Note: the PDK is modified. The flow below ran on ASAP7 with modified .lib files, in which the cells' delays, pin capacitances and power were randomly rescaled. The results are therefore not those of the original ASAP7. The other PDK files (.lef, .gds, wire RC) are unchanged.

## src/rtl/el2_bp_pkg.sv

```systemverilog
// Shared branch-predictor definitions.
// Contents:
//   BHT_GHR_SIZE     - global history width shared with the BHT index hash
//   el2_ghr_ckpt_t   - one checkpoint FIFO entry (predicted direction plus a
//                      reserved bit kept for a future target checkpoint)
package el2_bp_pkg;

    localparam int BHT_GHR_SIZE = 8;

    typedef struct packed {
        logic tgt_rsvd;  // reserved, always written as 0 today
        logic taken;     // predicted direction at fetch
    } el2_ghr_ckpt_t;

endpackage

```

## src/rtl/el2_bp_ghr_ckpt_fifo.sv

```systemverilog
// In-order checkpoint FIFO for in-flight predicted branches.
// Ports:
//   clk, rst      - clock, asynchronous active-high reset
//   push, wdata   - append one entry (ignored when full or clearing)
//   pop           - retire the head entry (ignored when empty)
//   clear         - drop every entry; a same-cycle pop still advances the
//                   read pointer so both pointers line up afterwards
//   head          - entry at the read pointer
//   count         - number of valid entries (0..DEPTH)
//   full, empty   - count == DEPTH / count == 0
module el2_bp_ghr_ckpt_fifo
    import el2_bp_pkg::*;
#(
    parameter int  DEPTH = 4,
    localparam int PTR_W = $clog2(DEPTH)
) (
    input  logic          clk,
    input  logic          rst,
    input  logic          push,
    input  el2_ghr_ckpt_t wdata,
    input  logic          pop,
    input  logic          clear,
    output el2_ghr_ckpt_t head,
    output logic [PTR_W:0] count,
    output logic          full,
    output logic          empty
);

    el2_ghr_ckpt_t    mem [DEPTH];
    logic [PTR_W-1:0] rptr;
    logic [PTR_W-1:0] wptr;
    logic [PTR_W-1:0] rptr_next;
    logic             do_push;
    logic             do_pop;

    assign full    = (count == (PTR_W+1)'(DEPTH));
    assign empty   = (count == '0);
    assign do_push = push & ~full & ~clear;
    assign do_pop  = pop & ~empty;
    assign head    = mem[rptr];

    assign rptr_next = rptr + (do_pop ? PTR_W'(1) : PTR_W'(0));

    // NOTE: state registers use non-blocking assignments so every flop
    // samples the pre-edge values of the others, whatever the block order.
    always_ff @(posedge clk or posedge rst) begin
        if (rst) begin
            rptr  <= '0;
            wptr  <= '0;
            count <= '0;
        end else begin
            rptr <= rptr_next;
            if (clear) begin
                wptr  <= rptr_next;
                count <= '0;
            end else begin
                if (do_push) begin
                    wptr <= wptr + PTR_W'(1);
                end
                count <= count + (PTR_W+1)'(do_push) - (PTR_W+1)'(do_pop);
            end
        end
    end

    // NOTE: the storage array is deliberately not reset; an entry is only
    // read while count says it is valid, so resetting it would buy nothing.
    always_ff @(posedge clk) begin
        if (do_push) begin
            mem[wptr] <= wdata;
        end
    end

endmodule

```

## src/rtl/el2_bp_ghr_ctrl.sv

```systemverilog
// Global history register control for the branch predictor.
// Keeps a speculative history (fghr, shifted at fetch on each accepted
// prediction) and a retired history (rghr, shifted at resolution). A
// checkpoint FIFO holds the predicted direction of each in-flight branch so
// a resolve can detect a direction mispredict; on mispredict or flush fghr
// is rebuilt from the retired history.
// Ports:
//   clk, rst                    - clock, asynchronous active-high reset
//   ifu_bp_valid, ifu_bp_taken  - predicted branch from fetch
//   exu_br_valid, exu_br_taken  - oldest branch resolves, actual direction
//   exu_br_tgt_mp               - resolving branch had a target mispredict
//   exu_flush                   - non-branch pipeline flush
//   fghr, rghr                  - speculative / retired history
//   ghr_ckpt_full/empty         - checkpoint FIFO status
//   ghr_mispredict              - registered pulse, mispredict resolved
//   ghr_err                     - registered pulse, resolve with no branch
module el2_bp_ghr_ctrl
    import el2_bp_pkg::*;
#(
    parameter int  GHR_SIZE   = BHT_GHR_SIZE,
    parameter int  CKPT_DEPTH = 4,
    localparam int CKPT_PTR_W = $clog2(CKPT_DEPTH)
) (
    input  logic                clk,
    input  logic                rst,
    input  logic                ifu_bp_valid,
    input  logic                ifu_bp_taken,
    input  logic                exu_br_valid,
    input  logic                exu_br_taken,
    input  logic                exu_br_tgt_mp,
    input  logic                exu_flush,
    output logic [GHR_SIZE-1:0] fghr,
    output logic [GHR_SIZE-1:0] rghr,
    output logic                ghr_ckpt_full,
    output logic                ghr_ckpt_empty,
    output logic                ghr_mispredict,
    output logic                ghr_err
);

    el2_ghr_ckpt_t       ckpt_head;
    el2_ghr_ckpt_t       ckpt_wdata;
    logic [CKPT_PTR_W:0] ckpt_count;
    logic                push_en;
    logic                pop_en;
    logic                mp;
    logic                recover;
    logic [GHR_SIZE-1:0] rghr_next;
    logic [GHR_SIZE-1:0] fghr_next;

    assign pop_en  = exu_br_valid & ~ghr_ckpt_empty;
    assign mp      = (ckpt_head.taken != exu_br_taken) | exu_br_tgt_mp;
    assign recover = (pop_en & mp) | exu_flush;
    // A push is refused while full even if a pop frees a slot this cycle,
    // which keeps the full flag off the pop timing path.
    assign push_en = ifu_bp_valid & ~ghr_ckpt_full & ~recover;

    assign ckpt_wdata = '{tgt_rsvd: 1'b0, taken: ifu_bp_taken};

    el2_bp_ghr_ckpt_fifo #(
        .DEPTH (CKPT_DEPTH)
    ) u_ckpt_fifo (
        .clk   (clk),
        .rst   (rst),
        .push  (push_en),
        .wdata (ckpt_wdata),
        .pop   (pop_en),
        .clear (recover),
        .head  (ckpt_head),
        .count (ckpt_count),
        .full  (ghr_ckpt_full),
        .empty (ghr_ckpt_empty)
    );

    // NOTE: every variable assigned here gets a default first, so no path
    // leaves it unassigned and no latch is inferred.
    always_comb begin
        rghr_next = rghr;
        fghr_next = fghr;
        if (pop_en) begin
            rghr_next = {rghr[GHR_SIZE-2:0], exu_br_taken};
        end
        // Recovery restarts speculation from the retired history including
        // the branch resolving now; that covers both mispredict and flush.
        if (recover) begin
            fghr_next = rghr_next;
        end else if (push_en) begin
            fghr_next = {fghr[GHR_SIZE-2:0], ifu_bp_taken};
        end
    end

    always_ff @(posedge clk or posedge rst) begin
        if (rst) begin
            fghr           <= '0;
            rghr           <= '0;
            ghr_mispredict <= 1'b0;
            ghr_err        <= 1'b0;
        end else begin
            fghr           <= fghr_next;
            rghr           <= rghr_next;
            ghr_mispredict <= pop_en & mp;
            ghr_err        <= exu_br_valid & ghr_ckpt_empty;
        end
    end

    // After a recovery the histories agree, and they stay equal until fetch
    // pushes again (the FIFO is empty, so nothing can resolve meanwhile).
    a_recover_sync : assert property (@(posedge clk) disable iff (rst)
        recover |=> (fghr == rghr));
    a_hold_sync : assert property (@(posedge clk) disable iff (rst)
        (ghr_ckpt_empty && (fghr == rghr) && !push_en) |=> (fghr == rghr));
    a_count_range : assert property (@(posedge clk) disable iff (rst)
        ckpt_count <= (CKPT_PTR_W+1)'(CKPT_DEPTH));
    a_rsvd_zero : assert property (@(posedge clk) disable iff (rst)
        !ghr_ckpt_empty |-> !ckpt_head.tgt_rsvd);

endmodule
```

## config.mk

```make
export PLATFORM = asap7
export DESIGN_NAME = el2_bp_ghr_ctrl
export DESIGN_NICKNAME = d
export VERILOG_FILES = /design/src/rtl/el2_bp_pkg.sv /design/src/rtl/el2_bp_ghr_ckpt_fifo.sv /design/src/rtl/el2_bp_ghr_ctrl.sv
export SDC_FILE = /design/constraint.sdc
export NUM_CORES = 1
export LEC_CHECK = 0
export ABC_CLOCK_PERIOD_IN_PS = 685
export BUFFER_PORTS_ARGS = -buffer_cell BUFx2_ASAP7_75t_R
export CORE_MARGIN = 3
export CORE_UTILIZATION = 45
export CORNER = TC
export CTS_CLUSTER_DIAMETER = 25
export DETAILED_ROUTE_END_ITERATION = 8
export PLACE_DENSITY = 0.67
export SETUP_SLACK_MARGIN = 15.0
export SLEW_MARGIN = 20
export SYNTH_ARGS = -nofsm -noshare
export SYNTH_HDL_FRONTEND = slang
export SYNTH_SLANG_ARGS = --single-unit
export TC_NLDM_LIB_FILES = /design/modified/asap7sc7p5t_AO_RVT_TT_nldm_211120.lib /design/modified/asap7sc7p5t_INVBUF_RVT_TT_nldm_220122.lib /design/modified/asap7sc7p5t_OA_RVT_TT_nldm_211120.lib /design/modified/asap7sc7p5t_SIMPLE_RVT_TT_nldm_211120.lib /design/modified/asap7sc7p5t_SEQ_RVT_TT_nldm_220123.lib
```

## constraint.sdc

```tcl
# times in ps, capacitances in fF
create_clock -name clk -period 685 [get_ports clk]
set_clock_uncertainty 20 [all_clocks]
set_input_delay 68.5 -clock clk [delete_from_list [all_inputs] [get_ports clk]]
set_output_delay 68.5 -clock clk [all_outputs]
set_load 2 [all_outputs]
```

## asap7_excerpts/config.mk

```make
# Some lines of asap7/config.mk
# A value set with ?= is a default, which the design's own settings replace.
export DONT_USE_CELLS          = *x1p*_ASAP7* *xp*_ASAP7*
export DONT_USE_CELLS          += SDF* ICG*
export IO_PLACER_H             ?= M4
export IO_PLACER_V             ?= M5
export PLACE_DENSITY ?= 0.60
export MIN_ROUTING_LAYER       ?= M2
export MIN_CLK_ROUTING_LAYER   ?= M4
export MAX_ROUTING_LAYER       ?= M7
```

## asap7_excerpts/tech.lef

```lef
# Some lines of asap7/lef/asap7_tech_1x_201209.lef
LAYER M2
  TYPE ROUTING ;
  DIRECTION HORIZONTAL ;
  WIDTH 0.018 ;
  PITCH 0.045 0.036 ;
END M2
LAYER M3
  TYPE ROUTING ;
  DIRECTION VERTICAL ;
  PITCH 0.036 ;
  WIDTH 0.018 ;
END M3
LAYER M4
  TYPE ROUTING ;
  DIRECTION HORIZONTAL ;
  PITCH 0.048 ;
  WIDTH 0.024 ;
END M4
LAYER M5
  TYPE ROUTING ;
  DIRECTION VERTICAL ;
  PITCH 0.048 ;
  WIDTH 0.024 ;
END M5
LAYER M6
  TYPE ROUTING ;
  DIRECTION HORIZONTAL ;
  PITCH 0.064 ;
  WIDTH 0.032 ;
END M6
LAYER M7
  TYPE ROUTING ;
  DIRECTION VERTICAL ;
  PITCH 0.064 ;
  WIDTH 0.032 ;
  TYPE ROUTING ;
  DIRECTION VERTICAL ;
END M7
# Some lines of asap7/lef/asap7sc7p5t_28_R_1x_220121a.lef
SITE asap7sc7p5t
  CLASS CORE ;
  SIZE 0.054 BY 0.270 ;
END asap7sc7p5t
```

## asap7_excerpts/setRC.tcl

```tcl
# Some lines of asap7/setRC.tcl
# Resistance in kohm and capacitance in fF, per um of wire. Final timing uses extracted values instead.
set_layer_rc -layer M2 -resistance 4.62311E-02 -capacitance 1.84542E-01
set_layer_rc -layer M3 -resistance 3.63251E-02 -capacitance 1.53955E-01
set_layer_rc -layer M4 -resistance 2.03083E-02 -capacitance 1.89434E-01
set_layer_rc -layer M5 -resistance 1.93005E-02 -capacitance 1.71593E-01
set_layer_rc -layer M6 -resistance 1.18619E-02 -capacitance 1.76146E-01
set_layer_rc -layer M7 -resistance 1.25311E-02 -capacitance 1.47030E-01
set_wire_rc -signal -resistance 3.23151E-02 -capacitance 1.73323E-01
set_wire_rc -clock -resistance 5.13971E-02 -capacitance 1.44549E-01
```

## asap7_excerpts/modified/cells.lib

```liberty
/* modified .lib (not the original values) */
/* An excerpt, not the whole library; the values are the modified ones that the flow read. It holds,
   for a selection of cell families, the type with the most total area after synthesis of run 1. It
   also covers part of the worst setup path after synthesis of run 1. Delay tables are given for
   some arcs of that path, cut to the rows and columns near its slews and loads. Of an arc's
   conditions, only those that set its delay on the path are kept. Further tables are examples, with
   their first few index points only. Units and nominal conditions, the same in each file, are given
   once. Other cells, attributes and tables are omitted. */
/* /design/modified/asap7sc7p5t_AO_RVT_TT_nldm_211120.lib (modified) */
library (asap7sc7p5t_AO_RVT_TT_nldm_211120) {
  delay_model : table_lookup;
  capacitive_load_unit (1,ff);
  leakage_power_unit : "1pW";
  time_unit : "1ps";
  voltage_unit : "1V";
  nom_voltage : 0.7;
  lu_table_template (delay_template_7x7_x1) {
    variable_1 : input_net_transition;
    variable_2 : total_output_net_capacitance;
  }
  power_lut_template (power_template_7x7_x1) {
    variable_1 : input_transition_time;
    variable_2 : total_output_net_capacitance;
  }
  cell (AO21x1_ASAP7_75t_R) {
    area : 0.08748;
    leakage_power () {
      value : 206.266;
    }
    pin (Y) {
      direction : output;
      function : "(A1 * A2) + (B)";
      timing () {
        related_pin : "A1";
        timing_sense : positive_unate;
        timing_type : combinational;
        cell_rise (delay_template_7x7_x1) {
          index_1 ("5, 10");
          index_2 ("0.72, 1.44, 2.88");
          values ( \
            "15.1456, 18.1183, 23.5201", \
            "16.152, 19.1233, 24.52" \
          );
        }
      }
      internal_power () {
        related_pin : "B";
        when : "(!A1 * !A2)";
        rise_power (power_template_7x7_x1) {
          index_1 ("5, 10, 20");
          index_2 ("0.72, 1.44, 2.88");
          values ( \
            "0.075804, 0.0788445, 0.0813337", \
            "0.072684, 0.0755528, 0.0781335", \
            "0.069627, 0.0720448, 0.0753015" \
          );
        }
      }
    }
    pin (A1) {
      direction : input;
      capacitance : 0.67835;
      rise_capacitance : 0.67835;
      fall_capacitance : 0.667924;
    }
    pin (A2) {
      direction : input;
      capacitance : 0.695424;
      rise_capacitance : 0.695424;
      fall_capacitance : 0.694924;
    }
    pin (B) {
      direction : input;
      capacitance : 0.696299;
      rise_capacitance : 0.688702;
      fall_capacitance : 0.696299;
    }
  }
}
/* /design/modified/asap7sc7p5t_INVBUF_RVT_TT_nldm_220122.lib (modified) */
library (asap7sc7p5t_INVBUF_RVT_TT_nldm_211120) {
  lu_table_template (delay_template_7x7_x1) {
    variable_1 : input_net_transition;
    variable_2 : total_output_net_capacitance;
  }
  cell (BUFx2_ASAP7_75t_R) {
    area : 0.0729;
    leakage_power () {
      value : 264.666;
    }
    pin (Y) {
      direction : output;
      function : "A";
      timing () {
        related_pin : "A";
        timing_sense : positive_unate;
        timing_type : combinational;
        cell_rise (delay_template_7x7_x1) {
          index_1 ("10, 20");
          index_2 ("1.44, 2.88, 5.76");
          values ( \
            "12.878, 15.1118, 19.299", \
            "15.1012, 17.3502, 21.4439" \
          );
        }
      }
    }
    pin (A) {
      direction : input;
      capacitance : 0.544965;
      rise_capacitance : 0.544965;
      fall_capacitance : 0.544915;
    }
  }
  cell (INVx1_ASAP7_75t_R) {
    area : 0.04374;
    leakage_power () {
      value : 81.3425;
    }
    pin (Y) {
      direction : output;
      function : "!A";
      timing () {
        related_pin : "A";
        timing_sense : negative_unate;
        timing_type : combinational;
        cell_rise (delay_template_7x7_x1) {
          index_1 ("5, 10, 20");
          index_2 ("0.72, 1.44");
          values ( \
            "4.62779, 6.59364", \
            "5.82857, 7.78265", \
            "7.76744, 10.23" \
          );
        }
      }
    }
    pin (A) {
      direction : input;
      capacitance : 0.545537;
      rise_capacitance : 0.545537;
      fall_capacitance : 0.545289;
    }
  }
}
/* /design/modified/asap7sc7p5t_OA_RVT_TT_nldm_211120.lib (modified) */
library (asap7sc7p5t_OA_RVT_TT_nldm_211120) {
  lu_table_template (delay_template_7x7_x1) {
    variable_1 : input_net_transition;
    variable_2 : total_output_net_capacitance;
  }
  power_lut_template (power_template_7x7_x1) {
    variable_1 : input_transition_time;
    variable_2 : total_output_net_capacitance;
  }
  cell (OA21x2_ASAP7_75t_R) {
    area : 0.10206;
    leakage_power () {
      value : 334.305;
    }
    pin (Y) {
      direction : output;
      function : "(A1 * B) + (A2 * B)";
      timing () {
        related_pin : "A2";
        timing_sense : positive_unate;
        timing_type : combinational;
        cell_rise (delay_template_7x7_x1) {
          index_1 ("5, 10, 20");
          index_2 ("1.44, 2.88");
          values ( \
            "12.4981, 14.7384", \
            "13.3949, 15.6359", \
            "15.2997, 17.5612" \
          );
        }
      }
      internal_power () {
        related_pin : "B";
        when : "(!A1 * A2)";
        rise_power (power_template_7x7_x1) {
          index_1 ("5, 10, 20");
          index_2 ("1.44, 2.88");
          values ( \
            "0.140738, 0.147539", \
            "0.137738, 0.144334", \
            "0.134347, 0.137401" \
          );
        }
      }
    }
    pin (A1) {
      direction : input;
      capacitance : 0.454841;
      rise_capacitance : 0.448659;
      fall_capacitance : 0.454841;
    }
    pin (A2) {
      direction : input;
      capacitance : 0.479611;
      rise_capacitance : 0.478818;
      fall_capacitance : 0.479611;
    }
    pin (B) {
      direction : input;
      capacitance : 0.469576;
      rise_capacitance : 0.469576;
      fall_capacitance : 0.463391;
    }
  }
}
/* /design/modified/asap7sc7p5t_SIMPLE_RVT_TT_nldm_211120.lib (modified) */
library (asap7sc7p5t_SIMPLE_RVT_TT_nldm_211120) {
  lu_table_template (delay_template_7x7_x1) {
    variable_1 : input_net_transition;
    variable_2 : total_output_net_capacitance;
  }
  cell (AND2x2_ASAP7_75t_R) {
    area : 0.08748;
    leakage_power () {
      value : 208.203;
    }
    pin (Y) {
      direction : output;
      function : "(A * B)";
    }
    pin (A) {
      direction : input;
      capacitance : 0.391494;
      rise_capacitance : 0.391494;
      fall_capacitance : 0.380783;
    }
    pin (B) {
      direction : input;
      capacitance : 0.426321;
      rise_capacitance : 0.42608;
      fall_capacitance : 0.426321;
    }
  }
  cell (AND3x1_ASAP7_75t_R) {
    area : 0.08748;
    pin (Y) {
      direction : output;
      function : "(A * B * C)";
      timing () {
        related_pin : "C";
        timing_sense : positive_unate;
        timing_type : combinational;
        cell_rise (delay_template_7x7_x1) {
          index_1 ("10, 20");
          index_2 ("0.72, 1.44, 2.88");
          values ( \
            "20.3989, 23.5424, 28.9698", \
            "21.8701, 25.0054, 30.4196" \
          );
        }
      }
    }
    pin (A) {
      direction : input;
      capacitance : 0.477702;
      rise_capacitance : 0.477173;
      fall_capacitance : 0.477702;
    }
    pin (B) {
      direction : input;
      capacitance : 0.447942;
      rise_capacitance : 0.447942;
      fall_capacitance : 0.438292;
    }
    pin (C) {
      direction : input;
      capacitance : 0.447355;
      rise_capacitance : 0.447355;
      fall_capacitance : 0.436814;
    }
  }
  cell (FAx1_ASAP7_75t_R) {
    area : 0.20412;
    leakage_power () {
      value : 343.746;
    }
    pin (CON) {
      direction : output;
      function : "(!A * !B) + (!A * !CI) + (!B * !CI)";
      timing () {
        related_pin : "CI";
        timing_sense : negative_unate;
        timing_type : combinational;
        when : "(!A * B)";
        cell_rise (delay_template_7x7_x1) {
          index_1 ("5, 10, 20");
          index_2 ("0.72, 1.44, 2.88");
          values ( \
            "15.9351, 20.9486, 30.7707", \
            "17.2622, 22.2547, 32.085", \
            "19.8577, 24.9252, 34.742" \
          );
        }
      }
    }
    pin (SN) {
      direction : output;
      function : "(A * B * !CI) + (A * !B * CI) + (!A * B * CI) + (!A * !B * !CI)";
    }
    pin (A) {
      direction : input;
      capacitance : 2.06446;
      rise_capacitance : 2.06032;
      fall_capacitance : 2.06446;
    }
    pin (B) {
      direction : input;
      capacitance : 2.25628;
      rise_capacitance : 2.25532;
      fall_capacitance : 2.25628;
    }
    pin (CI) {
      direction : input;
      capacitance : 1.68874;
      rise_capacitance : 1.6863;
      fall_capacitance : 1.68874;
    }
  }
  cell (NAND3x2_ASAP7_75t_R) {
    area : 0.2916;
    leakage_power () {
      value : 491.339;
    }
    pin (Y) {
      direction : output;
      function : "(!A) + (!B) + (!C)";
      timing () {
        related_pin : "C";
        timing_sense : negative_unate;
        timing_type : combinational;
        cell_rise (delay_template_7x7_x1) {
          index_1 ("10, 20, 40");
          index_2 ("1.44, 2.88, 5.76");
          values ( \
            "14.945, 17.8215, 23.4063", \
            "18.2956, 21.0467, 26.6471", \
            "24.622, 27.9614, 33.5915" \
          );
        }
      }
    }
    pin (A) {
      direction : input;
      capacitance : 3.14617;
      rise_capacitance : 3.13641;
      fall_capacitance : 3.14617;
    }
    pin (B) {
      direction : input;
      capacitance : 3.0754;
      rise_capacitance : 3.0754;
      fall_capacitance : 2.95425;
    }
    pin (C) {
      direction : input;
      capacitance : 2.83776;
      rise_capacitance : 2.83776;
      fall_capacitance : 2.69859;
    }
  }
  cell (NOR2x1_ASAP7_75t_R) {
    area : 0.08748;
    leakage_power () {
      value : 150.175;
    }
    pin (Y) {
      direction : output;
      function : "(!A * !B)";
      timing () {
        related_pin : "A";
        timing_sense : negative_unate;
        timing_type : combinational;
        cell_fall (delay_template_7x7_x1) {
          index_1 ("5, 10, 20, 40");
          index_2 ("1.44, 2.88, 5.76");
          values ( \
            "7.45153, 10.5966, 16.8365", \
            "8.54654, 11.6919, 17.9798", \
            "10.8417, 14.0562, 20.238", \
            "14.5133, 18.5229, 24.9378" \
          );
        }
      }
    }
    pin (A) {
      direction : input;
      capacitance : 1.06144;
      rise_capacitance : 1.02157;
      fall_capacitance : 1.06144;
    }
    pin (B) {
      direction : input;
      capacitance : 1.07821;
      rise_capacitance : 1.07821;
      fall_capacitance : 1.07559;
    }
  }
  cell (OR4x1_ASAP7_75t_R) {
    area : 0.10206;
    leakage_power () {
      value : 99.4861;
    }
    pin (Y) {
      direction : output;
      function : "(A) + (B) + (C) + (D)";
      timing () {
        related_pin : "D";
        timing_sense : positive_unate;
        timing_type : combinational;
        cell_fall (delay_template_7x7_x1) {
          index_1 ("5, 10, 20");
          index_2 ("1.44, 2.88");
          values ( \
            "29.3363, 34.0875", \
            "30.0548, 34.8053", \
            "31.4122, 36.1622" \
          );
        }
      }
    }
    pin (A) {
      direction : input;
      capacitance : 0.625984;
      rise_capacitance : 0.625984;
      fall_capacitance : 0.622123;
    }
    pin (B) {
      direction : input;
      capacitance : 0.579448;
      rise_capacitance : 0.568128;
      fall_capacitance : 0.579448;
    }
    pin (C) {
      direction : input;
      capacitance : 0.575166;
      rise_capacitance : 0.56388;
      fall_capacitance : 0.575166;
    }
    pin (D) {
      direction : input;
      capacitance : 0.595594;
      rise_capacitance : 0.582532;
      fall_capacitance : 0.595594;
    }
  }
  cell (TIEHIx1_ASAP7_75t_R) {
    area : 0.04374;
    leakage_power () {
      value : 0.832991;
    }
    pin (H) {
      direction : output;
      function : "1";
    }
  }
  cell (XNOR2x2_ASAP7_75t_R) {
    area : 0.16038;
    leakage_power () {
      value : 333.517;
    }
    pin (Y) {
      direction : output;
      function : "(A * B) + (!A * !B)";
    }
    pin (A) {
      direction : input;
      capacitance : 1.17691;
      rise_capacitance : 1.17176;
      fall_capacitance : 1.17691;
    }
    pin (B) {
      direction : input;
      capacitance : 1.13782;
      rise_capacitance : 1.13782;
      fall_capacitance : 1.01128;
    }
  }
  cell (XOR2x2_ASAP7_75t_R) {
    area : 0.16038;
    pin (Y) {
      direction : output;
      function : "(A * !B) + (!A * B)";
      timing () {
        related_pin : "B";
        timing_sense : positive_unate;
        timing_type : combinational;
        when : "!A";
        cell_rise (delay_template_7x7_x1) {
          index_1 ("20, 40, 80");
          index_2 ("1.44, 2.88, 5.76");
          values ( \
            "14.0104, 16.0237, 19.4592", \
            "16.1305, 18.1651, 21.6297", \
            "19.4615, 21.5514, 25.0807" \
          );
        }
      }
    }
    pin (A) {
      direction : input;
      capacitance : 1.11421;
      rise_capacitance : 1.01537;
      fall_capacitance : 1.11421;
    }
    pin (B) {
      direction : input;
      capacitance : 1.17616;
      rise_capacitance : 1.17616;
      fall_capacitance : 1.16685;
    }
  }
}
/* /design/modified/asap7sc7p5t_SEQ_RVT_TT_nldm_220123.lib (modified) */
library (asap7sc7p5t_SEQ_RVT_TT_nldm_220123) {
  lu_table_template (delay_template_7x7) {
    variable_1 : input_net_transition;
    variable_2 : total_output_net_capacitance;
  }
  power_lut_template (passive_power_template_7x1) {
    variable_1 : input_transition_time;
  }
  cell (DFFASRHQNx1_ASAP7_75t_R) {
    area : 0.37908;
    leakage_power () {
      value : 352.037;
    }
    pin (QN) {
      direction : output;
      function : "IQN";
      timing () {
        related_pin : "CLK";
        timing_sense : non_unate;
        timing_type : rising_edge;
        cell_fall (delay_template_7x7) {
          index_1 ("5, 10, 20");
          index_2 ("1.44, 2.88, 5.76, 11.52");
          values ( \
            "37.7865, 43.6905, 52.4194, 66.469", \
            "38.9076, 44.8145, 53.5434, 67.5961", \
            "41.091, 46.999, 55.7295, 69.7833" \
          );
        }
      }
    }
    pin (CLK) {
      direction : input;
      capacitance : 0.50456;
      rise_capacitance : 0.50456;
      fall_capacitance : 0.502595;
      internal_power () {
        when : "(!D * !RESETN * !SETN * !QN)";
        rise_power (passive_power_template_7x1) {
          index_1 ("5, 10");
          values ( \
            "0.162879, 0.161106" \
          );
        }
      }
    }
    pin (D) {
      direction : input;
      capacitance : 0.61223;
      rise_capacitance : 0.61223;
      fall_capacitance : 0.609043;
    }
    pin (RESETN) {
      direction : input;
      capacitance : 0.806371;
      rise_capacitance : 0.806371;
      fall_capacitance : 0.803683;
    }
    pin (SETN) {
      direction : input;
      capacitance : 1.1766;
      rise_capacitance : 1.17419;
      fall_capacitance : 1.1766;
    }
    ff (IQN,IQNN) {
      clear : "!SETN";
      clocked_on : "CLK";
      next_state : "!D";
      preset : "!RESETN";
    }
  }
}
```

Results with the modified .lib:
# Cells and area after synthesis of run 1, for the excerpt's cell types
# synth_cell_usage
lib_cell,n,total_area_um2
DFFASRHQNx1,25,9.477
OA21x2,21,2.143
AO21x1,18,1.575
AND2x2,15,1.312
INVx1,25,1.094
BUFx2,12,0.875
NOR2x1,8,0.700
XNOR2x2,4,0.642
OR4x1,5,0.510
XOR2x2,3,0.481
NAND3x2,1,0.292
FAx1,1,0.204
AND3x1,2,0.175
TIEHIx1,1,0.044
types not in the excerpt (12),35,4.738
total,176,24.261

# Worst setup path after synthesis of run 1, arc by arc
# OpenSTA, ideal clock, no wires.
# synth_path_start
kind,flip-flop to flip-flop
launch_clock_arrival_ps,0.0
# synth_path_arcs
lib_cell,pins,edge_in_out,input_slew_ps,fanout,output_load_fF,cell_delay_ps,t_out_ps
DFFASRHQNx1,CLK to QN,rise to fall,0.0,4,5.54,50.6,50.6
NAND3x2,C to Y,fall to rise,35.8,2,1.82,24.1,74.7
BUFx3,A to Y,rise to rise,24.1,10,6.31,19.6,94.3
AND3x1,C to Y,rise to rise,15.5,1,0.54,20.4,114.8
BUFx2,A to Y,rise to rise,10.2,2,3.28,15.7,130.5
NOR2x1,A to Y,rise to fall,12.5,2,1.61,9.5,140.0
OR4x1,D to Y,fall to fall,11.2,1,1.69,31.0,171.0
FAx1,CI to CON,fall to rise,15.0,1,1.18,21.8,192.8
XOR2x2,B to Y,rise to rise,35.8,2,1.50,15.8,208.6
AND2x2,B to Y,rise to rise,7.1,1,0.48,14.8,223.4
OA21x2,A2 to Y,rise to rise,6.6,1,0.61,11.5,234.9
# synth_path_end
arrival_time_ps,234.9
required_ps,653.1
setup_slack_ps,418.2

Results with the modified .lib:
==> results of run 1 <==
state kept, by name (all words and copies together) (netlist names):
register	flops
ghr_err	1
u_ckpt_fifo.rptr	2
u_ckpt_fifo.wptr	2
u_ckpt_fifo.mem	4
rghr	8
fghr	8
u_ckpt_fifo.count	3
ghr_mispredict	1
kinds of logic after synthesis:
kind of cell,count (synthesis)
other,1
AND/OR/NAND/NOR,42
XOR/XNOR,8
buffers and inverters,43
flip-flops,29
adder cells (fa/ha/maj),1
AO/OA/AOI/OAI,52
metrics by stage:
step                      hold slack (ps)  util, %  cells  worst slack [ps]
after floorplan                      19.4        -    200               418
after global placement               21.0     53.3    261               303
final                                20.9     54.4    268               302
after global routing                 22.9     54.4    268               283
after detailed placement             20.9     53.3    261               299
after CTS                            20.9     54.4    268               302
tightest hold or removal path, cell delays in order (launching register included):
cell and delay [ps]:
DFFHQNx1 34, OA21x2 12, NOR2x1 5
worst max-delay path by stage:
stage	slack [ps]	endpoint
3_3_place_gp	303	u_ckpt_fifo.count[2]
2_1_floorplan	418	u_ckpt_fifo.count[2]
4_1_cts	302	u_ckpt_fifo.count[2]
5_1_grt	283	u_ckpt_fifo.count[2]
6_report	302	u_ckpt_fifo.count[2]
3_5_place_dp	299	u_ckpt_fifo.count[2]
Yosys cell counts:
cell type	count	area, um^2
NAND2x1	2	0.175
OR3x1	3	0.262
BUFx3	4	0.350
DFFASRHQNx1	25	9.48
NOR3x1	2	0.321
XOR2x2	3	0.481
AND2x4	3	0.437
AOI221x1	1	0.204
BUFx6f	2	0.292
FAx1	1	0.204
INVx1	25	1.09
XNOR2x2	4	0.642
BUFx2	12	0.875
AO21x1	18	1.57
OR2x2	1	0.0875
TIEHIx1	1	0.0437
AND3x1	2	0.175
XOR2x1	1	0.175
AO21x2	9	0.919
NAND3x2	1	0.292
DFFHQNx1	4	1.17
AND2x2	15	1.31
OAI21x1	3	0.350
OR4x1	5	0.510
NOR2x1	8	0.700
OA21x2	21	2.14
layer usage:
layer | vias to the layer above | part of all wire (%) | track usage (%)
M1 | 605 | - | -
M2 | 828 | 43 | 7.40
M3 | 73 | 41 | 5.06
M4 | 21 | 11 | 1.75
M5 | 0 | 5.3 | 1.35
M6 | 0 | 0 | 0
M7 | - | 0 | 0
cell usage in the layout, fill, tap and decap left out:
master and count:
AND3x1 2, OAI21x1 3, NAND2x1 2, AOI221x1 1
FAx1 1, BUFx4f 1, OA21x2 21, INVx1 25
OR3x1 3, AND2x4 3, OR4x1 5, TIEHIx1 25
AND2x2 15, NOR3x1 2, AO21x2 9, XOR2x2 3
BUFx2 33, DFFASRHQNx1 25, AO21x1 18, NAND3x2 1
XNOR2x2 4, OR2x2 1, NOR2x1 8, XOR2x1 1
DFFHQNx1 4
final cells by class:
type                            instances  area [um^2]
Fill cell                             299         23.3
Multi-Input combinational cell        103         11.0
Sequential cell                        29         10.6
Timing Repair Buffer                   27         1.97
Tap cell                               52         1.52
Inverter                               25         1.09
Tie cell                               25         1.09
Clock buffer                            7        0.554
where the power goes:
part	internal (uW)	switching [uW]	leakage [uW]	total, uW
logic	73.7	86.2	0.0205	160
clock network	12.1	17.1	0.00106	29.3
registers	53.2	15.3	0.00656	68.4
==> out/metrics.cfg, run 1 <==
[status]
outcome=finished, final reports clean

[synth]
synth_cell_types=26
synth_xor_area_share_pct=5.35
syn_area_um2=24.3
synthAdderAreaFrac_pct=0.841
yosys_register_bits=29
yosys_warnings=1
synth_simple_gate_area_share_pct=17.6
synth_compound_area_share_pct=21.4
yosysSeqAreaShare_pct=43.9
syn_inst=176
postSynthAreaPerCell_um2=0.138
synth_comb_area_leader=compound AO/OA/AOI/OAI gates

[power_and_ir_drop]
power_density_nw_per_um2=9250
power_uw=258
vdd_ir_drop_max_mv=1.54
power.leakage_uw=0.0281

[clocking]
path_clk_slew_ps=20
htreeDepth=2
insertion_delay_ps=33
post-cts-setup-buffers=0
cts.repair.resized=0
tritoncts=built
cts_sinks=29
numCtsBuffers=5
cts_hold_buf=0
clockBufferDepth=2
root_buffer=BUFx2

[setup_path]
critical_path_required_ps=688
r2r_slack_ps=302
arrival_ps=386
cp_num_buf_inv=0
cp.depth=8
r2r-end=u_ckpt_fifo.count[2]
slowest_stage=AOI221x1
start_kind=flip-flop
max_stage_delay_ps=99
r2r_cells=8
critPathKind=reg2reg
crit-reg2reg-launch=u_ckpt_fifo.count[2]
critPathCaptureType=flip-flop
crit_path_max_fanout=21
path_cells=NAND3x2 > NAND2x1 > AOI221x1 > OR4x1 > FAx1 > XOR2x2 > AND2x2 > OA21x2
cp-startpoint=u_ckpt_fifo.count[2]
cp_top_family=simple AND/OR/NAND/NOR gates

[route]
viasPerCell=5.70
drt-m2-wl_um=192
drtIter0Drc=36
wl_m4_um=48
drt-total-wl_um=451
antenna_left=0
wl_m3_um=186
wire_per_inst_um=1.68
route.detailed.drc=0
num_vias=1527
drt_pass1_iterations=2

[die]
die_w_um=13.3
fp.dieH_um=13.3
rows=26
io_pins=28
core_um2=51.2
initial_utilization_pct=47.4
die_area_um2=178

[sta]
relSlewSlack_pct=36.4
tightest_slew_ps=203
drv_slew=0
finalCritPeriodShare_pct=55.9
hold_violations=0
fmax_mhz=2610
rsz0062_at_grt=false
period_minus_slack_ps=383
finalSetupTns_ps=0
setup_violations=0

[cells_and_area]
areaGrowthSynthToFinish_pct=14.7
drive_above_1_share_pct=42.1
n_antenna_cell=0
nets=225
stdcell_area_um2=27.8

[global_route]
track_usage_pct=3.15
grt_max_degree=26
grt_pass1_vias=1352
grt_pass1_wl_um=710
grt.overflow.total=0

[placed_design]
place_hpwl_um=349
postPlaceCellArea_um2=27.3
gp_congestion=0.519
port-buffer-count=27

[worst_hold_path]
worstHoldEndpoint=u_ckpt_fifo.mem[2]
hold_path.class=reg2reg
hp-start=u_ckpt_fifo.mem[2]
min_path_cells=2

[flow_run]
cap_viol_max_count=0

(Power assumes the default switching activity.)
==> run 2: changes to the inputs <==
Settings changed: ABC_CLOCK_PERIOD_IN_PS 685 to 310, PLACE_DENSITY 0.67 to 0.69.
Clock period 685 ps to 310 ps, I/O delays scaled along.
Results with the modified .lib:
==> run 2 against run 1 <==
Net effect:
- cell count grew 1.9%
- critical path depth stayed put
- flip-flop and latch count stayed put
- hold slack got worse by 17 ps
- register-to-register slack worse by 250 ps
- total power is 140% higher
- sequential power rose by 120%
- sequential share of layout area decreased by 0.98 points
- setup slack worse by 250 ps
- wire length grew 1.8%
- via count up 2.2%
- first-iteration DRC count increased by 14%
- critical path type unchanged
- largest cell class unchanged
- largest power group unchanged
==> out/metrics.cfg, run 2 (synthesized netlist as in run 1, its figures left out) <==
[route]
drtIter0Drc=41  ; +14%
drt-total-wl_um=459  ; +1.8%
drt_pass1_iterations=3  ; +1
route.detailed.drc=0  ; unchanged
wire_per_inst_um=1.68  ; about the same
antenna_left=0  ; unchanged
viasPerCell=5.71  ; +0.29%
num_vias=1560  ; +2.2%

[placed_design]
gp_congestion=0.518  ; -0.31%
pre_cts_ws_ps=58.8  ; -240 ps
place_hpwl_um=358  ; +2.6%
port-buffer-count=27  ; unchanged

[power_and_ir_drop]
power.leakage_uw=0.0302  ; +7.6%
p_sw_uw=270  ; +130%
p_clk_share_pct=15.9  ; +4.5 points
p_int_uw=342  ; +150%
power_density_nw_per_um2=21400  ; +130%
p_comb_share_pct=59.5  ; -2.6 points
vdd_ir_drop_max_mv=4.84  ; +210%
power_frac_seq_pct=24.7  ; -1.9 points
p_sw_share_pct=44.2  ; -1.9 points

[clocking]
clockBufferDepth=2  ; unchanged
numCtsBuffers=5  ; unchanged
htreeDepth=2  ; unchanged
cts_sinks=29  ; unchanged
path_clk_slew_ps=23  ; +3 ps
insertion_delay_ps=34  ; about the same
cts.repair.resized=0  ; unchanged
tritoncts=built
root_buffer=BUFx2

[cells_and_area]
final_common_cell=BUFx2
nets=229  ; +1.8%
drive_above_1_share_pct=43.4  ; +1.3 points
areaGrowthSynthToFinish_pct=17.7
top_regs=fghr (8), rghr (8), u_ckpt_fifo.mem (4)
fillers=288  ; -3.7%
n_antenna_cell=0  ; unchanged
layout_common_cells=BUFx2 (33), INVx1 (25), DFFASRHQNx1 (25), TIEHIx1 (25), OA21x2 (21)

[worst_hold_path]
hold_path.class=in2reg

[die]
core_um2=51.2  ; unchanged
initial_utilization_pct=47.4  ; unchanged
fp.dieH_um=13.3  ; unchanged
die_w_um=13.3  ; unchanged
die_area_um2=178  ; unchanged
rows=26  ; unchanged
io_pins=28  ; unchanged

[setup_path]
slowest_stage=DFFASRHQNx1
critPathCaptureType=flip-flop
max_stage_delay_ps=56  ; -43 ps
arrival_ps=259  ; -127 ps
cp_top_family=simple AND/OR/NAND/NOR gates
path_cells=NAND3x2 > AND3x1 > NOR2x1 > OR4x1 > FAx1 > XOR2x2 > AND2x2 > OA21x2
critPathKind=reg2reg
start_kind=flip-flop
cp_num_buf_inv=0  ; unchanged
critical_path_required_ps=315  ; -373 ps
crit_path_max_fanout=4  ; -81%

[sta]
rsz0062_at_grt=false
layout_setup_ws_ps=56.5  ; -246 ps
drv_slew=0  ; unchanged
hold_violations=0  ; unchanged
finalCritPeriodShare_pct=81.8  ; +26 points
fmax_mhz=3950  ; +51%
period_minus_slack_ps=253  ; -129 ps
finalSetupTns_ps=0  ; unchanged
relSlewSlack_pct=51.0  ; +15 points
setup_violations=0  ; unchanged
tightest_slew_ps=157  ; -46.6 ps

[global_route]
grt_pass1_wl_um=714  ; +0.56%
grt_max_degree=26  ; unchanged
track_usage_pct=3.16  ; about the same
grt.overflow.total=0  ; unchanged
grt_pass1_vias=1448  ; +7.1%

[flow_run]
cap_viol_max_count=0  ; unchanged

[status]
outcome=finished, final reports clean

-- run 2: cell count changes in the layout (fill, tap and decap cells not counted) --
cell,delta
BUFx24,+1
INVx3,+2
BUFx3,+3
BUFx4f,-1
-- run 2: timing repair --
item / 4_1_cts / 5_1_grt
hold buffers: 1 / 0
endpoints found under the hold margin: 2 / 0
setup buffers: 0 / 0
-- run 2: metrics by stage --
step                      total power (uW)  hold slack (ps)  utilization (%)  cell area (um^2)  std cells
final                                  612             4.20             55.8              28.6        273
after global routing                   644             2.13             55.8              28.6        273
after CTS                              620             3.44             55.8              28.6        273
after detailed placement               523             21.0             53.8              27.5        264
after global placement                 519             20.6             53.8              27.5        264
after floorplan                        472             16.2                -              25.3        200
-- run 2: layer usage --
metal | wire (um) | part of all wire [%] | GRT usage (%) | vias up
M7 | 0 | 0 | 0 | -
M6 | 0 | 0 | 0 | 0
M5 | 22 | 4.8 | 1.31 | 0
M4 | 39 | 8.5 | 1.68 | 16
M3 | 208 | 45 | 5.78 | 65
M2 | 188 | 41 | 6.67 | 865
M1 | - | - | - | 614
-- run 2: final timing paths --
path,start,end,slack [ps],cells after the start
setup reg to reg,u_ckpt_fifo.count[1],u_ckpt_fifo.count[2],57,8
hold reg to reg,u_ckpt_fifo.mem[2],u_ckpt_fifo.mem[2],21,2
hold / removal,exu_br_valid,ghr_err,4,2
max in group asynchronous,rst,u_ckpt_fifo.rptr[1],226,2
setup / recovery,u_ckpt_fifo.count[1],u_ckpt_fifo.count[2],57,8
min in group asynchronous,rst,rghr[5],19,2
-- run 2: layout make-up --
cell class | count | area (um^2) | share of cell area (%)
Timing Repair Buffer | 31 | 2.30 | 8.07
Inverter | 25 | 1.09 | 3.83
Tap cell | 52 | 1.52 | 5.31
Clock buffer | 6 | 0.802 | 2.81
Multi-Input combinational cell | 103 | 11.0 | 38.4
Clock inverter | 2 | 0.146 | 0.510
Sequential cell | 29 | 10.6 | 37.3
Tie cell | 25 | 1.09 | 3.83
-- run 2: power groups by stage --
stage | Combinational [uW] | Sequential, uW | Clock, uW
finish | 364 | 151 | 97.0
global route | 388 | 154 | 102
CTS | 371 | 152 | 97.9
detailed placement | 369 | 153 | 0
global placement | 366 | 153 | 0
floorplan | 325 | 148 | 0
==> run 3: changes to the inputs <==
Settings changed: ABC_AREA set to 1, ABC_CLOCK_PERIOD_IN_PS 310 to 240, PLACE_DENSITY 0.69 to 0.67.
Clock period 310 ps to 240 ps, I/O delays scaled along.
Results with the modified .lib:
==> run 3 against run 2 <==
Net effect:
- global-route usage fell by 0.053 points
- synthesized cell count grew 14%
- largest cell class unchanged
- synthesized area up 4.4%
- critical path depth unchanged
- combinational power up 21%
- count of clock-buffer cells in the layout grew 1
- die area up 2.4%
- sequential share of layout area decreased by 4.1 points
- critical path type unchanged
- non-clock buffer count grew 21
- register-to-register slack worse by 33 ps
==> out/metrics.cfg, run 3 <==
[status]
outcome=finished, final reports clean

[synth]
synthTopCellsByArea=DFFASRHQNx1 (37%), OAI21x1 (15%), INVx1 (9.3%)
yosys.area.top_type=DFFASRHQNx1
synth_top_cells_by_count=INVx1 (54), OAI21x1 (32), NOR2x1 (26)
postSynthAreaPerCell_um2=0.126  ; -8.6%
syn_area_um2=25.3  ; +4.4%
yosys_warnings=1  ; unchanged
syn_inst=201  ; +14%
synth.most_common_cell=INVx1
yosys_register_bits=29  ; unchanged
synth.top_cell.area_share_pct=37.4  ; -1.6 points
synthArstFlopShare_pct=86.2  ; unchanged
ys.flop_type=DFFASRHQNx1
yosysSeqAreaShare_pct=42.0  ; -1.8 points
synth_cell_types=24  ; -7.7%

[power_and_ir_drop]
p_clk_share_pct=12.6  ; -3.3 points
power_density_nw_per_um2=22200  ; +3.6%
vdd_ir_drop_max_mv=4.88  ; +0.79%
p_sw_share_pct=50.2  ; +6.0 points
power.leakage_uw=0.0384  ; +27%
p_int_uw=355  ; +3.9%
p_sw_uw=358  ; +32%
p_comb_share_pct=61.7  ; +2.2 points
power_frac_seq_pct=25.7  ; +1.0 points

[die]
die_area_um2=182  ; +2.4%
io_pins=28  ; unchanged
rows=26  ; unchanged
die_w_um=13.5  ; +1.2%
core_um2=52.3  ; +2.2%
fp.dieH_um=13.5  ; +1.2%
initial_utilization_pct=48.4  ; +1.0 points

[setup_path]
start_kind=flip-flop
r2r-end=u_ckpt_fifo.count[1]
arrival_ps=220  ; -38 ps
critPathKind=reg2reg
max_stage_delay_ps=47  ; -9 ps
path_cells=INVx4 > NOR2x2 > AO21x2 > NOR2x1 > AOI21x1 > OR3x1 > FAx1 > AND3x1
critPathCaptureType=flip-flop
cp_top_family=simple AND/OR/NAND/NOR gates
slowest_stage=DFFASRHQNx1
crit_path_max_fanout=3  ; -1
critical_path_required_ps=243  ; -72 ps
r2r_slack_ps=23  ; -33 ps
cp_num_buf_inv=1  ; +1
crit-reg2reg-launch=u_ckpt_fifo.count[1]
r2r_cells=8  ; unchanged

[route]
drtIter0Drc=27  ; -34%
route.detailed.drc=0  ; unchanged
drt-total-wl_um=457  ; -0.44%
drt_pass1_iterations=4  ; +1
viasPerCell=5.07  ; -11%
antenna_left=0  ; unchanged
wire_per_inst_um=1.38  ; -18%
num_vias=1678  ; +7.6%

[placed_design]
pre_cts_ws_ps=8.95  ; -49.9 ps
port-buffer-count=27  ; unchanged
postPlaceCellArea_um2=29.6  ; +7.4%
gp_congestion=0.520  ; +0.46%
place_hpwl_um=345  ; -3.7%

[cells_and_area]
areaGrowthSynthToFinish_pct=26.7
final_common_cell=INVx1
n_antenna_cell=0  ; unchanged
top_regs=fghr (8), rghr (8), u_ckpt_fifo.mem (4)
layout_common_cells=INVx1 (52), BUFx2 (43), OAI21x1 (32)
stdcell_area_um2=32.1  ; +12%
nets=287  ; +25%
fillers=307  ; +6.6%
drive_above_1_share_pct=30.8  ; -13 points

[global_route]
grt_pass1_vias=1540  ; +6.4%
grt_max_degree=26  ; unchanged
grt_pass1_wl_um=713  ; -0.14%
grt.overflow.total=0  ; unchanged
track_usage_pct=3.10  ; -0.053 points

[sta]
setup_violations=0  ; unchanged
layout_setup_ws_ps=23.0  ; -33.5 ps
drv_slew=0  ; unchanged
period_minus_slack_ps=217  ; -36.5 ps
holdWs_ps=1.84  ; -2.36 ps
relSlewSlack_pct=53.4  ; +2.4 points
hold_violations=0  ; unchanged
rsz0062_at_grt=false
fmax_mhz=4610  ; +17%
tightest_slew_ps=149  ; -7.64 ps
finalCritPeriodShare_pct=90.4  ; +8.6 points
finalSetupTns_ps=0  ; unchanged

[flow_run]
cap_viol_max_count=0  ; unchanged

[worst_hold_path]
hp-start=ifu_bp_taken
hold_path.class=in2reg
worstHoldEndpoint=u_ckpt_fifo.mem[3]
min_path_cells=4  ; +2

[clocking]
clockBufferDepth=2  ; unchanged
tritoncts=built
numCtsBuffers=5  ; unchanged
cts_sinks=29  ; unchanged
htreeDepth=2  ; unchanged
path_clk_slew_ps=21  ; -2 ps
root_buffer=BUFx2
insertion_delay_ps=34  ; about the same

==> run 3: cell count changes in the layout (fill, tap and decap cells not counted), sizes merged, moves of 4 or more <==
| cell | change |
|---|---|
| INV | +32 |
| OAI21 | +29 |
| BUF | +22 |
| NOR2 | +21 |
| AO21 | -18 |
| AND2 | -17 |
| OA21 | -11 |
| NAND2 | +10 |
| OR4 | -5 |
| XNOR2 | -4 |
==> run 3: repair_timing <==
| item | in CTS | in global routing |
|---|---|---|
| resized for setup | 3 | 0 |
| endpoints found under the setup margin | 2 | 2 |
| setup buffers | 2 | 9 |
| gates cloned | 1 | 0 |
| endpoints found under the hold margin | 11 | 0 |
| pin swaps | 1 | 5 |
| hold buffers | 10 | 0 |
==> run 3: layout make-up <==
type                       instances  area [um^2]  area share, %
timing repair buffer              52         4.20           13.1
clock inverter                     1       0.0875          0.273
clock buffer                       7        0.554           1.73
inverter                          58         2.70           8.41
sequential                        29         10.6           33.2
tap                               52         1.52           4.73
tie                               25         1.09           3.41
multi-input combinational        107         11.3           35.2
==> run 3: cells by family after synthesis <==
group / synth area share [%]
buf+inv: 13.2
compound gates: 23.4
simple gates: 17.2
flops: 42.0
xor+xnor: 3.17
fa+ha+maj: 0.806
other cells: 0.173
==> run 3: stage by stage <==
| stage | total power, uW | instances | utilization [%] |
|---|---|---|---|
| final | 713 | 331 | 61.3 |
| after global routing | 753 | 331 | 61.3 |
| after CTS | 693 | 322 | 59.8 |
| after detailed placement | 586 | 301 | 56.5 |
| after global placement | 584 | 301 | 56.5 |
| after floorplan | 513 | 225 | - |
==> run 3: worst register-to-register path: cells and delay by family (launching register included) <==
| kind | cells | stage delay, ps |
|---|---|---|
| buffers and inverters | 1 | 8 |
| adders and majority gates | 1 | 28 |
| and+or+nand+nor | 4 | 67 |
| DFF | 1 | 47 |
| AOI/OAI and AO/OA | 2 | 37 |
==> run 3: routing by layer <==
metal,wire length (um),vias up,GRT usage [%]
M1,-,724,-
M2,185,865,6.69
M3,200,70,5.37
M4,43,19,1.94
M5,26,0,1.29
M6,0,0,0
M7,0,-,0
==> run 3: power by group through the flow <==
stage	logic, uW	clock network [uW]	registers, uW
floorplan	330	0	183
global placement	396	0	188
detailed placement	397	0	188
CTS	416	91.2	186
global route	471	95.1	188
finish	440	89.6	183
==> run 3: worst max path at each step <==
| stage | slack [ps] | end | start | cells past startpoint |
|---|---|---|---|---|
| finish | 23 | u_ckpt_fifo.count[1] | u_ckpt_fifo.count[1] | 8 |
| global route | 16 | u_ckpt_fifo.count[1] | u_ckpt_fifo.count[1] | 8 |
| CTS | 15 | u_ckpt_fifo.count[1] | u_ckpt_fifo.count[0] | 8 |
| detailed placement | 9 | u_ckpt_fifo.count[1] | u_ckpt_fifo.count[1] | 8 |
| global placement | 11 | u_ckpt_fifo.count[1] | u_ckpt_fifo.count[1] | 8 |
| floorplan | 0.8 | u_ckpt_fifo.count[1] | u_ckpt_fifo.rptr[0] | 12 |
